`config.mk`:
```
export PLATFORM = asap7
export DESIGN_NAME = cycle_timer
export DESIGN_NICKNAME = d
export VERILOG_FILES = /design/src/rtl/cycle_timer_pkg.sv /design/src/rtl/cycle_timer_tick_gen.sv /design/src/rtl/cycle_timer.sv
export SDC_FILE = /design/constraint.sdc
export NUM_CORES = 1
export LEC_CHECK = 0
export BUFFER_PORTS_ARGS = -buffer_cell BUFx2_ASAP7_75t_R
export CAP_MARGIN = 20
export CORE_MARGIN = 2
export CORE_UTILIZATION = 52
export CORNER = WC
export DETAILED_ROUTE_END_ITERATION = 6
export PLACE_DENSITY = 0.86
export SLEW_MARGIN = 20
export SYNTH_ARGS = -nofsm -noshare
export SYNTH_HDL_FRONTEND = slang
export SYNTH_SLANG_ARGS = --single-unit
```
`constraint.sdc`:
```
# times in ps, capacitances in fF
create_clock -name clk -period 360 [get_ports clk]
set_input_delay 0 -clock clk [delete_from_list [all_inputs] [get_ports clk]]
set_output_delay 0 -clock clk [all_outputs]
set_load 5 [all_outputs]
```
`src/rtl/cycle_timer_pkg.sv`:
```
// cycle_timer_pkg: select encodings and FSM state type for cycle_timer.
package cycle_timer_pkg;
    typedef enum logic [1:0] {SEL_NONE = 2'd0, SEL_1 = 2'd1, SEL_2 = 2'd2, SEL_3 = 2'd3} sel_t;
    typedef enum logic {IDLE = 1'b0, RUN = 1'b1} state_t;
endpackage

```
`src/rtl/cycle_timer_tick_gen.sv`:
```
// tick_gen: loadable down-counting prescaler, one-cycle tick each time it wraps.
module tick_gen #(
    parameter int CLK_DIV = 1000
) (
    input  logic clk,
    input  logic rst,
    input  logic load,
    input  logic en,
    input  logic hold,
    output logic tick
);
    localparam int PW = (CLK_DIV > 1) ? $clog2(CLK_DIV) : 1;
    localparam logic [PW-1:0] RELOAD = PW'(CLK_DIV - 1);

    logic [PW-1:0] cnt;

    assign tick = en && !hold && (cnt == '0);

    // Load wins over hold; a disabled prescaler parks at zero.
    always_ff @(posedge clk or negedge rst) begin
        if (!rst)
            cnt <= '0;
        else if (load)
            cnt <= RELOAD;
        else if (!en)
            cnt <= '0;
        else if (!hold)
            cnt <= (cnt == '0) ? RELOAD : cnt - 1'b1;
    end
endmodule

```
`src/rtl/cycle_timer.sv`:
```
// cycle_timer: strobe-loaded duration timer counting prescaled units,
// reporting busy, remaining units and a one-cycle elapsed pulse.
module cycle_timer
    import cycle_timer_pkg::*;
#(
    parameter int CLK_DIV = 1000,
    parameter int CNT_W   = 16,
    parameter int T1      = 10,
    parameter int T2      = 20,
    parameter int T3      = 30
) (
    input  logic             clk,
    input  logic             rst,
    input  logic [1:0]       timer_select,
    input  logic             hold,
    output logic             timer_elapsed,
    output logic             busy,
    output logic [CNT_W-1:0] remaining
);
    if (CLK_DIV < 1) begin : g_bad_div
        $error("cycle_timer: CLK_DIV must be >= 1");
    end
    if (T1 < 0 || T2 < 0 || T3 < 0 || T1 >= (2 ** CNT_W) || T2 >= (2 ** CNT_W) || T3 >= (2 ** CNT_W)) begin : g_bad_t
        $error("cycle_timer: durations must fit in CNT_W");
    end

    // A zero-length duration still runs for one unit.
    localparam logic [CNT_W-1:0] D1 = (T1 == 0) ? CNT_W'(1) : CNT_W'(T1);
    localparam logic [CNT_W-1:0] D2 = (T2 == 0) ? CNT_W'(1) : CNT_W'(T2);
    localparam logic [CNT_W-1:0] D3 = (T3 == 0) ? CNT_W'(1) : CNT_W'(T3);

    state_t           state;
    logic             load;
    logic             tick;
    logic [CNT_W-1:0] dur;

    assign load = timer_select != SEL_NONE;
    assign dur  = (timer_select == SEL_1) ? D1 : (timer_select == SEL_2) ? D2 : D3;

    tick_gen #(.CLK_DIV(CLK_DIV)) u_tick_gen (
        .clk  (clk),
        .rst  (rst),
        .load (load),
        .en   (state == RUN),
        .hold (hold),
        .tick (tick)
    );

    always_ff @(posedge clk or negedge rst) begin
        if (!rst) begin
            state         <= IDLE;
            timer_elapsed <= 1'b0;
            busy          <= 1'b0;
            remaining     <= '0;
        end else begin
            timer_elapsed <= 1'b0;
            if (load) begin
                state     <= RUN;
                busy      <= 1'b1;
                remaining <= dur;
            end else if (state == RUN && tick) begin
                if (remaining <= CNT_W'(1)) begin
                    state         <= IDLE;
                    busy          <= 1'b0;
                    remaining     <= '0;
                    timer_elapsed <= 1'b1;
                end else begin
                    remaining <= remaining - 1'b1;
                end
            end else if (state == IDLE) begin
                busy      <= 1'b0;
                remaining <= '0;
            end
        end
    end
endmodule

```
==> flow_summary.toml, run 1 <==
[status]
status = "complete, but fails checks"
failed_checks = "negative setup slack"

[critical_path]
crit_buf_inv = 0
r2r_cells = 5
path_delay_family = "simple AND/OR/NAND/NOR gates"
reg2reg_slack_ps = -26
end_kind = "flop"
critical_path_arrival_ps = 429
path_depth = 5
cpPeakStageDelay_ps = 106
worstPathMaxFanout = 6
path_cells = "AND5x2 > AND5x1 > OA21x2 > XNOR2x2 > AND2x2"
cp-start-kind = "flop"
crit_type = "reg -> reg"
worstPathRequired_ps = 403
cpMaxStageDelayCell = "DFFASRHQNx1"

[grt]
grt_start_max_net_pins = 30
grt_pass1_wl_microns = 899
grt_pass1_vias = 1961
grt_usage_pct = 5.70
grt_overflow_total = 0

[routing]
wl_per_cell_microns = 1.64
drt-total-wl_microns = 544
drcViolationCount = 0
postRouteAntennaNets = 0
via_per_inst = 6.06
dr.pass1.iters = 3
first_iter_violations = 44
via_count = 2005

[floorplan]
ioPinCount = 23
core_sq_um = 46.3
dieHeight_microns = 10.9
rows = 25
start_util_pct = 53.9
die_w_microns = 10.9
die_area_sq_um = 119

[synth]
syn-cell-area_sq_um = 25.0
synth_top_area_share_pct = 44.0
yosysUniqueCellTypes = 31
syn_area_per_cell_sq_um = 0.148
synth-warning-count = 1
seq_area_frac_synth_pct = 44.0
syn_inst = 169
ys_top_cells_by_area = "DFFASRHQNx1 (44%), XNOR2x2 (6.4%), AND3x1 (5.6%), INVx1 (4.2%), AND2x2 (3.9%)"
yosys.area.top_type = "DFFASRHQNx1"
ys_ff_latch = 29

[pwr]
power_density_mw_per_mm2 = 3490
peakVddDrop_mv = 0.863
p_leak_nw = 437

[clock_tree]
cts_tree = "built"
clk_path_buf_depth = 2
root_buffer = "BUFx2"
clkSlewWorstSetupHoldPaths_ps = 41
cts_inserted_buffers = 5
clock_latency_ps = 76
cts_max_level = 2
cts.sinks = 29

[cells_and_area]
layout_commonest_cell = "BUFx2"
layout_common_cells = "BUFx2 (79), DFFASRHQNx1 (29), TIEHIx1 (29)"
drive_above_1_share_pct = 49.1
nets = 286
diodes = 0
area_delta_synth_final_pct = 38.5
design_area_sq_um = 34.6
fin_cells = 331

[place]
gp_congestion = 0.593
place_hpwl_microns = 410
placed_cell_area_sq_um = 32.4
placed_cells = 311
port_buffers = 22
dp_slack_ps = -28.7

[flow_run]
maxCapViolCount = 0

[timing]
hold_viol_final = 0
slew-limit-headroom_pct = 38.8
skew_ps = 8.79
finalSetupViolations = 17
rsz0062_at_grt = "true"
post-route-min-period_ps = 386
fmax_mhz = 2590
tightest_slew_ps = 196
slew_violations = 0
timing.final.ws_setup_ps = -25.8
period_share_pct = 107
tns_ps = -193

[hold_path]
whs_path_depth = 4
hold_class = "in -> reg"
==> worst paths after layout <==
path                                  from                end
max                           remaining[1]      remaining[11]
min in group asynchronous              rst      remaining[15]
min reg2reg                           busy               busy
max reg2reg                   remaining[1]      remaining[11]
min                        timer_select[0]       remaining[3]
max in group asynchronous              rst  u_tick_gen.cnt[5]
==> synth_stat cells <==
cell	n
AND3x2	1
BUFx6f	2
OR5x1	1
DFFASRHQNx1	29
NOR2x1	3
AND5x2	2
AND4x2	1
TIEHIx1	1
BUFx2	1
XOR2x2	2
OA21x2	9
AND2x2	11
AND4x1	6
OR3x1	5
AND5x1	4
NAND2x1	6
INVx1	24
OR2x2	2
AO211x2	3
AND3x1	16
OR4x1	2
NAND3x1	1
OAI21x1	7
AO221x1	1
AO21x2	1
BUFx4f	1
XNOR2x2	10
BUFx3	1
AOI21x1	5
AO21x1	10
OR2x4	1
==> what timing repair did <==
item	CTS	global route
hold buffers	8	0
setup buffers	3	1
gates cloned	1	0
pin swaps	11	4
endpoints found under the setup margin	21	23
hold endpoints to repair	35	0
resized for setup	7	3
==> worst min-delay path, delay by kind of cell <==
kind,cells,cell delay [ps]
AOI/OAI and AO/OA,1,30
buffers and inverters,3,85
==> through the flow <==
stage          hold WS, ps  util [%]  power, mW
3_3_place_gp          43.3      69.9     0.0755
6_report              11.9      74.7      0.121
5_1_grt               8.33      74.7      0.125
3_5_place_dp          43.9      69.9     0.0758
4_1_cts               11.4      74.2      0.120
2_1_floorplan        -28.2         -     0.0690
==> power breakdown <==
group | switching (mW) | internal (mW) | total [mW]
Combinational | 0.0127 | 0.00923 | 0.0223
Clock | 0.0241 | 0.0204 | 0.0445
Sequential | 0.000993 | 0.0528 | 0.0538
==> state kept, by name, indices dropped and copies added (netlist names) <==
| register | count |
|---|---|
| busy | 1 |
| state | 1 |
| timer_elapsed | 1 |
| remaining | 16 |
| u_tick_gen.cnt | 10 |
==> cell families after synthesis <==
family | Yosys count | share of synthesized area [%]
AND/OR/NAND/NOR | 62 | 25.0
AO/OA/AOI/OAI | 36 | 16.6
flip-flops | 29 | 44.0
buffers and inverters | 29 | 6.48
XOR/XNOR | 12 | 7.71
other | 1 | 0.175
==> metal layers <==
metal / track usage, % / wire (microns) / vias to the layer above
M7: 0 / 0 / -
M6: 0 / 0 / 0
M5: 1.73 / 15 / 0
M4: 1.65 / 45 / 20
M3: 12.9 / 301 / 108
M2: 11.0 / 183 / 1100
M1: - / - / 777
==> cell type report <==
| class | count | area [sq um] |
|---|---|---|
| sequential | 29 | 11.0 |
| inverter | 24 | 1.05 |
| timing repair buffer | 81 | 6.20 |
| multi-input combinational | 111 | 13.0 |
| clock buffer | 7 | 0.612 |
| tap | 50 | 1.46 |
| fill | 205 | 11.7 |
| tie | 29 | 1.27 |
(Power assumes the default switching activity.)
==> run 2, diff against run 1 <==
CORE_MARGIN = not set   (was 2)
==> run 2 against run 1 <==
  * The run still ends with negative setup slack unresolved
  * Global-route usage is 2.5 points higher
  * Worst setup slack lost 1.9 ps
  * First-iteration DRC count shrank 41%
  * Design area down 0.72%
  * Sequential share of layout area rose by 0.23 points
  * Critical path depth did not move
  * Largest cell class unchanged
  * Largest power group unchanged
  * Highest routed layer unchanged
==> flow_summary.toml, run 2 (synthesis gave the netlist of run 1 again) <==
[timing]
hold_viol_final = 0
period_share_pct = 108
post-route-min-period_ps = 388
fmax_mhz = 2580
tightest_slew_ps = 191
rsz0062_at_grt = "true"
slew-limit-headroom_pct = 40.2
finalSetupViolations = 19
slew_violations = 0
timing.final.ws_setup_ps = -27.7
skew_ps = 6.51

[hold_path]
min_to = "u_tick_gen.cnt[0]"
whs_path_depth = 4
timing.hold.worst.start = "hold"
hold_class = "in -> reg"

[cells_and_area]
regMostFlops = "remaining"
area_delta_synth_final_pct = 37.5
top_regs = "remaining x16, u_tick_gen.cnt x10"
layout_commonest_cell = "BUFx2"
drive_above_1_share_pct = 48.9
nets = 288
fin_util_pct = 74.1
diodes = 0
layout_common_cells = "BUFx2 (84), DFFASRHQNx1 (29), TIEHIx1 (29)"
largest_reg_flops = 16

[routing]
wl_per_cell_microns = 1.52
via_per_inst = 5.98
drt-m2-wl_microns = 163
first_iter_violations = 26
drt-total-wl_microns = 507
postRouteAntennaNets = 0
wl_m3_microns = 283
wl_m4_microns = 49
via_count = 1998
dr.pass1.iters = 2
drcViolationCount = 0

[clock_tree]
cts_inserted_buffers = 5
root_buffer = "BUFx2"
clock_latency_ps = 72
cts.sinks = 29
cts_max_level = 2
clkSlewWorstSetupHoldPaths_ps = 41
clk_path_buf_depth = 2
cts_tree = "built"

[pwr]
peakVddDrop_mv = 0.985
p_total_uw = 116
power_switching_uw = 36.8
pwr-share-clk_pct = 35.1
combPwrFrac_pct = 18.4
seqPwrFrac_pct = 46.5
p_leak_nw = 440
p_int_uw = 78.9
power_density_mw_per_mm2 = 3380
swShare_pct = 31.7

[floorplan]
die_area_sq_um = 79.7
dieHeight_microns = 8.93
die_w_microns = 8.93
ioPinCount = 23
start_util_pct = 53.9
rows = 25
core_sq_um = 46.3

[status]
status = "complete, but fails checks"
failed_checks = "negative setup slack"

[critical_path]
critical_path_arrival_ps = 433
end_kind = "flop"
worstPathRequired_ps = 405
cp-start-kind = "flop"
worstPathMaxFanout = 5
r2r_cells = 5
reg2reg_from = "remaining[3]"
reg2reg_slack_ps = -28
r2r_end = "remaining[12]"
crit_type = "reg -> reg"

[grt]
grt_overflow_total = 0
grt_start_max_net_pins = 30
grt_usage_pct = 8.23
grt_pass1_wl_microns = 825
grt_pass1_vias = 1926

[flow_run]
maxCapViolCount = 0

[place]
port_buffers = 22
gp_congestion = 0.520
place_hpwl_microns = 377
run 2: final cells by class:
cell class	count	area, sq um
Tap cell	50	1.46
Timing Repair Buffer	83	6.33
Fill cell	222	12.0
Tie cell	29	1.27
Sequential cell	29	11.0
Inverter	24	1.06
Multi-Input combinational cell	111	12.6
Clock buffer	8	0.583
run 2: per-layer routing:
metal  up-vias  part of all wire (%)  global-route usage (%)
M2        1071                    32                    16.6
M6           0                     0                       0
M1         782                     -                       -
M3         129                    56                    18.5
M5           0                   2.0                    2.14
M4          16                   9.7                    2.57
M7           -                     0                       0
run 2: per-stage QoR:
| step | instances | instance area [sq um] | setup WS [ps] | setup TNS (ps) | hold WS [ps] |
|---|---|---|---|---|---|
| after floorplan | 197 | 26.3 | -23.3 | -310 | -28.2 |
| after global placement | 308 | 32.1 | -23.0 | -159 | 43.4 |
| after detailed placement | 308 | 32.1 | -25.9 | -223 | 44.7 |
| after CTS | 327 | 33.5 | -27.4 | -204 | 9.31 |
| after global routing | 334 | 34.3 | -36.9 | -460 | 8.02 |
| final | 334 | 34.3 | -27.7 | -293 | 12.0 |
run 2: critical path, stage by stage, from the launching register on:
cell and delay (ps):
DFFASRHQNx1 117, AND5x2 72, AND5x1 60, OA21x2 41, AND3x1 39, OA21x2 31
run 2: what timing repair did:
| action | CTS | global route |
|---|---|---|
| setup buffers | 2 | 7 |
| hold buffers | 8 | 0 |
| resized for setup | 2 | 9 |
| setup endpoints to repair | 18 | 22 |
| endpoints found under the hold margin | 35 | 0 |
| gates cloned | 1 | 0 |
| pin swaps | 6 | 11 |
run 2: how the worst max path moves through the flow:
stage                                  from            end  slack, ps  depth (start not counted)
after floorplan           u_tick_gen.cnt[0]   remaining[5]        -23                          5
after global placement         remaining[3]  remaining[12]        -23                          5
after detailed placement  u_tick_gen.cnt[1]   remaining[7]        -26                          5
after CTS                      remaining[3]  remaining[12]        -27                          5
after global routing           remaining[4]  remaining[12]        -37                          5
final                          remaining[3]  remaining[12]        -28                          5
run 2: power groups by stage:
stage / combinational, mW / sequential, mW / clock [mW]
2_1_floorplan: 0.0132 / 0.0557 / 0
3_3_place_gp: 0.0193 / 0.0556 / 0
3_5_place_dp: 0.0195 / 0.0556 / 0
4_1_cts: 0.0208 / 0.0540 / 0.0418
5_1_grt: 0.0224 / 0.0540 / 0.0442
6_report: 0.0214 / 0.0540 / 0.0407
==> run 3, diff against run 2 <==
ABC_AREA = 1   (was not set)
CORE_UTILIZATION = 53   (was 52)
==> run 3 against run 2 <==
  * The run still ends with negative setup slack unresolved
  * Cell count grew 8.1%
  * Die area is 8.3% higher
  * Critical path depth grew 3
  * Critical path type unchanged
  * Largest cell class unchanged
==> flow_summary.toml, run 3 <==
[synth]
ys_top_cells_by_area = "DFFASRHQNx1 (39%), NAND2x1 (11%), XOR2x2 (7.4%), OAI21x1 (5.4%), INVx1 (4.2%)"
synth_flop_cell = "DFFASRHQNx1"
yosysUniqueCellTypes = 27
async_flop_share_pct = 100
syn_inst = 197
synth_top_area_share_pct = 39.0
seq_area_frac_synth_pct = 39.0
yosys.area.top_type = "DFFASRHQNx1"
synthTopCellsByCount = "NAND2x1 (36), DFFASRHQNx1 (29), INVx1 (27)"
synth-warning-count = 1
synth_most_common_cell = "NAND2x1"
syn_area_per_cell_sq_um = 0.143
ys_ff_latch = 29
syn-cell-area_sq_um = 28.2

[grt]
grt_overflow_total = 0
use_m3_pct = 15.7
grt_usage_pct = 7.93
grt_start_max_net_pins = 30
grt_pass1_vias = 1978
m4_usage_pct = 3.05
m2_usage_pct = 17.6
grt_pass1_wl_microns = 875
top_usage_layer = "M2"

[cells_and_area]
largest_reg_flops = 16
drive_above_1_share_pct = 43.7
top_regs = "remaining x16, u_tick_gen.cnt x10"
regMostFlops = "remaining"
layout_common_cells = "BUFx2 (77), DFFASRHQNx1 (29), TIEHIx1 (29)"
area_delta_synth_final_pct = 34.7
nets = 314
diodes = 0
layout_commonest_cell = "BUFx2"
fin_cells = 361
n_fill_cell = 250

[clock_tree]
clkSlewWorstSetupHoldPaths_ps = 44
root_buffer = "BUFx2"
cts_tree = "built"
cts.sinks = 29
cts_inserted_buffers = 5
clk_path_buf_depth = 2
cts_max_level = 2
clock_latency_ps = 74

[timing]
holdWs_ps = 1.57
post-route-min-period_ps = 375
hold_viol_final = 0
slew-limit-headroom_pct = 38.4
slew_violations = 0
timing.final.ws_setup_ps = -14.6
finalSetupViolations = 23
tightest_slew_ps = 197
fmax_mhz = 2670
skew_ps = 6.95
period_share_pct = 104
rsz0062_at_grt = "true"

[routing]
first_iter_violations = 39
via_count = 2110
drcViolationCount = 0
wl_per_cell_microns = 1.50
postRouteAntennaNets = 0
drt-total-wl_microns = 540
dr.pass1.iters = 3
via_per_inst = 5.84

[pwr]
power_density_mw_per_mm2 = 3640
p_total_uw = 138
p_leak_nw = 428
peakVddDrop_mv = 1.49

[floorplan]
rows = 26
die_w_microns = 9.29
ioPinCount = 23
start_util_pct = 55.5
die_area_sq_um = 86.3
core_sq_um = 50.8
dieHeight_microns = 9.29

[critical_path]
cp-start-kind = "flop"
critical_path_arrival_ps = 420
worstPathMaxFanout = 3
worstPathRequired_ps = 405
crit_type = "reg -> reg"
end_kind = "flop"

[place]
place_hpwl_microns = 393
placed_cells = 339
port_buffers = 22
gp_congestion = 0.519

[status]
status = "complete, but fails checks"
failed_checks = "negative setup slack"

[flow_run]
maxCapViolCount = 0

[hold_path]
hold_class = "in -> async"
==> run 3: cell types whose count changed after synthesis, moves of 7 or more <==
cell | before | now
NAND2x1 | 6 | 36
AND3x1 | 16 | 4
XOR2x2 | 2 | 13
NOR2x1 | 3 | 12
AND2x2 | 11 | 3
OAI22x1 | 0 | 7
XNOR2x2 | 10 | 3
==> run 3: report_power, final <==
group / switching (mW) / internal, mW
combinational: 0.0218 / 0.0146
sequential: 0.00203 / 0.0543
clock: 0.0245 / 0.0204
total: 0.0483 / 0.0893
==> run 3: kinds of logic after synthesis <==
kind of cell	count (synthesis)	share of synthesized area [%]
AOI/OAI and AO/OA	40	16.6
other	1	0.155
and+or+nand+nor	78	28.6
buffers and inverters	33	6.52
DFF	29	39.0
xor gates and xnor gates	16	9.11
==> run 3: critical path, stage by stage (launching register included) <==
cell         delay [ps]
DFFASRHQNx1         111
NAND2x2              36
NOR2x2               29
BUFx3                35
BUFx6f               26
AND3x1               26
AO21x1               33
AO21x1               34
NAND2x1              16
==> run 3: layer usage <==
metal / up-vias / wire length, microns / part of all wire (%)
M1: 824 / - / -
M2: 1148 / 197 / 36
M3: 121 / 274 / 51
M4: 17 / 56 / 10
M5: 0 / 10 / 1.9
M6: 0 / 0 / 0
M7: - / 0 / 0
==> run 3: final timing paths <==
path                                        start  cells past startpoint                end  slack, ps
worst max-delay path            u_tick_gen.cnt[0]                      8  u_tick_gen.cnt[7]        -15
worst min-delay path                          rst                      3      timer_elapsed          2
worst max register to register  u_tick_gen.cnt[0]                      8  u_tick_gen.cnt[7]        -15
worst min register to register               busy                      1               busy         83
max in group asynchronous                     rst                      3       remaining[2]        309
min in group clk                  timer_select[1]                      5       remaining[4]          6
==> run 3: layout make-up <==
class,count,area (sq um),share of cell area [%]
Timing Repair Buffer,78,6.02,15.9
Clock buffer,7,0.612,1.61
Tie cell,29,1.27,3.34
Inverter,30,1.40,3.69
Multi-Input combinational cell,135,16.1,42.3
Timing Repair inverter,1,0.0729,0.192
Tap cell,52,1.52,4.00
Sequential cell,29,11.0,29.0
==> run 3: timing repair <==
action / CTS / global route
setup buffers: 3 / 3
gates resized for setup: 5 / 4
hold buffers: 7 / 0
cloned: 2 / 0
hold endpoints to repair: 34 / 0
endpoints found under the setup margin: 19 / 23
pin swaps: 3 / 6
==> run 3: stage by stage <==
step / utilization, % / worst slack, ps / setup TNS (ps) / area (sq um)
5_1_grt: 74.7 / -30.1 / -564 / 38.0
2_1_floorplan: - / -30.1 / -330 / 29.9
3_3_place_gp: 70.6 / -9.86 / -97.5 / 35.9
4_1_cts: 74.0 / -11.5 / -178 / 37.6
3_5_place_dp: 70.6 / -11.3 / -142 / 35.9
6_report: 74.7 / -14.6 / -196 / 38.0
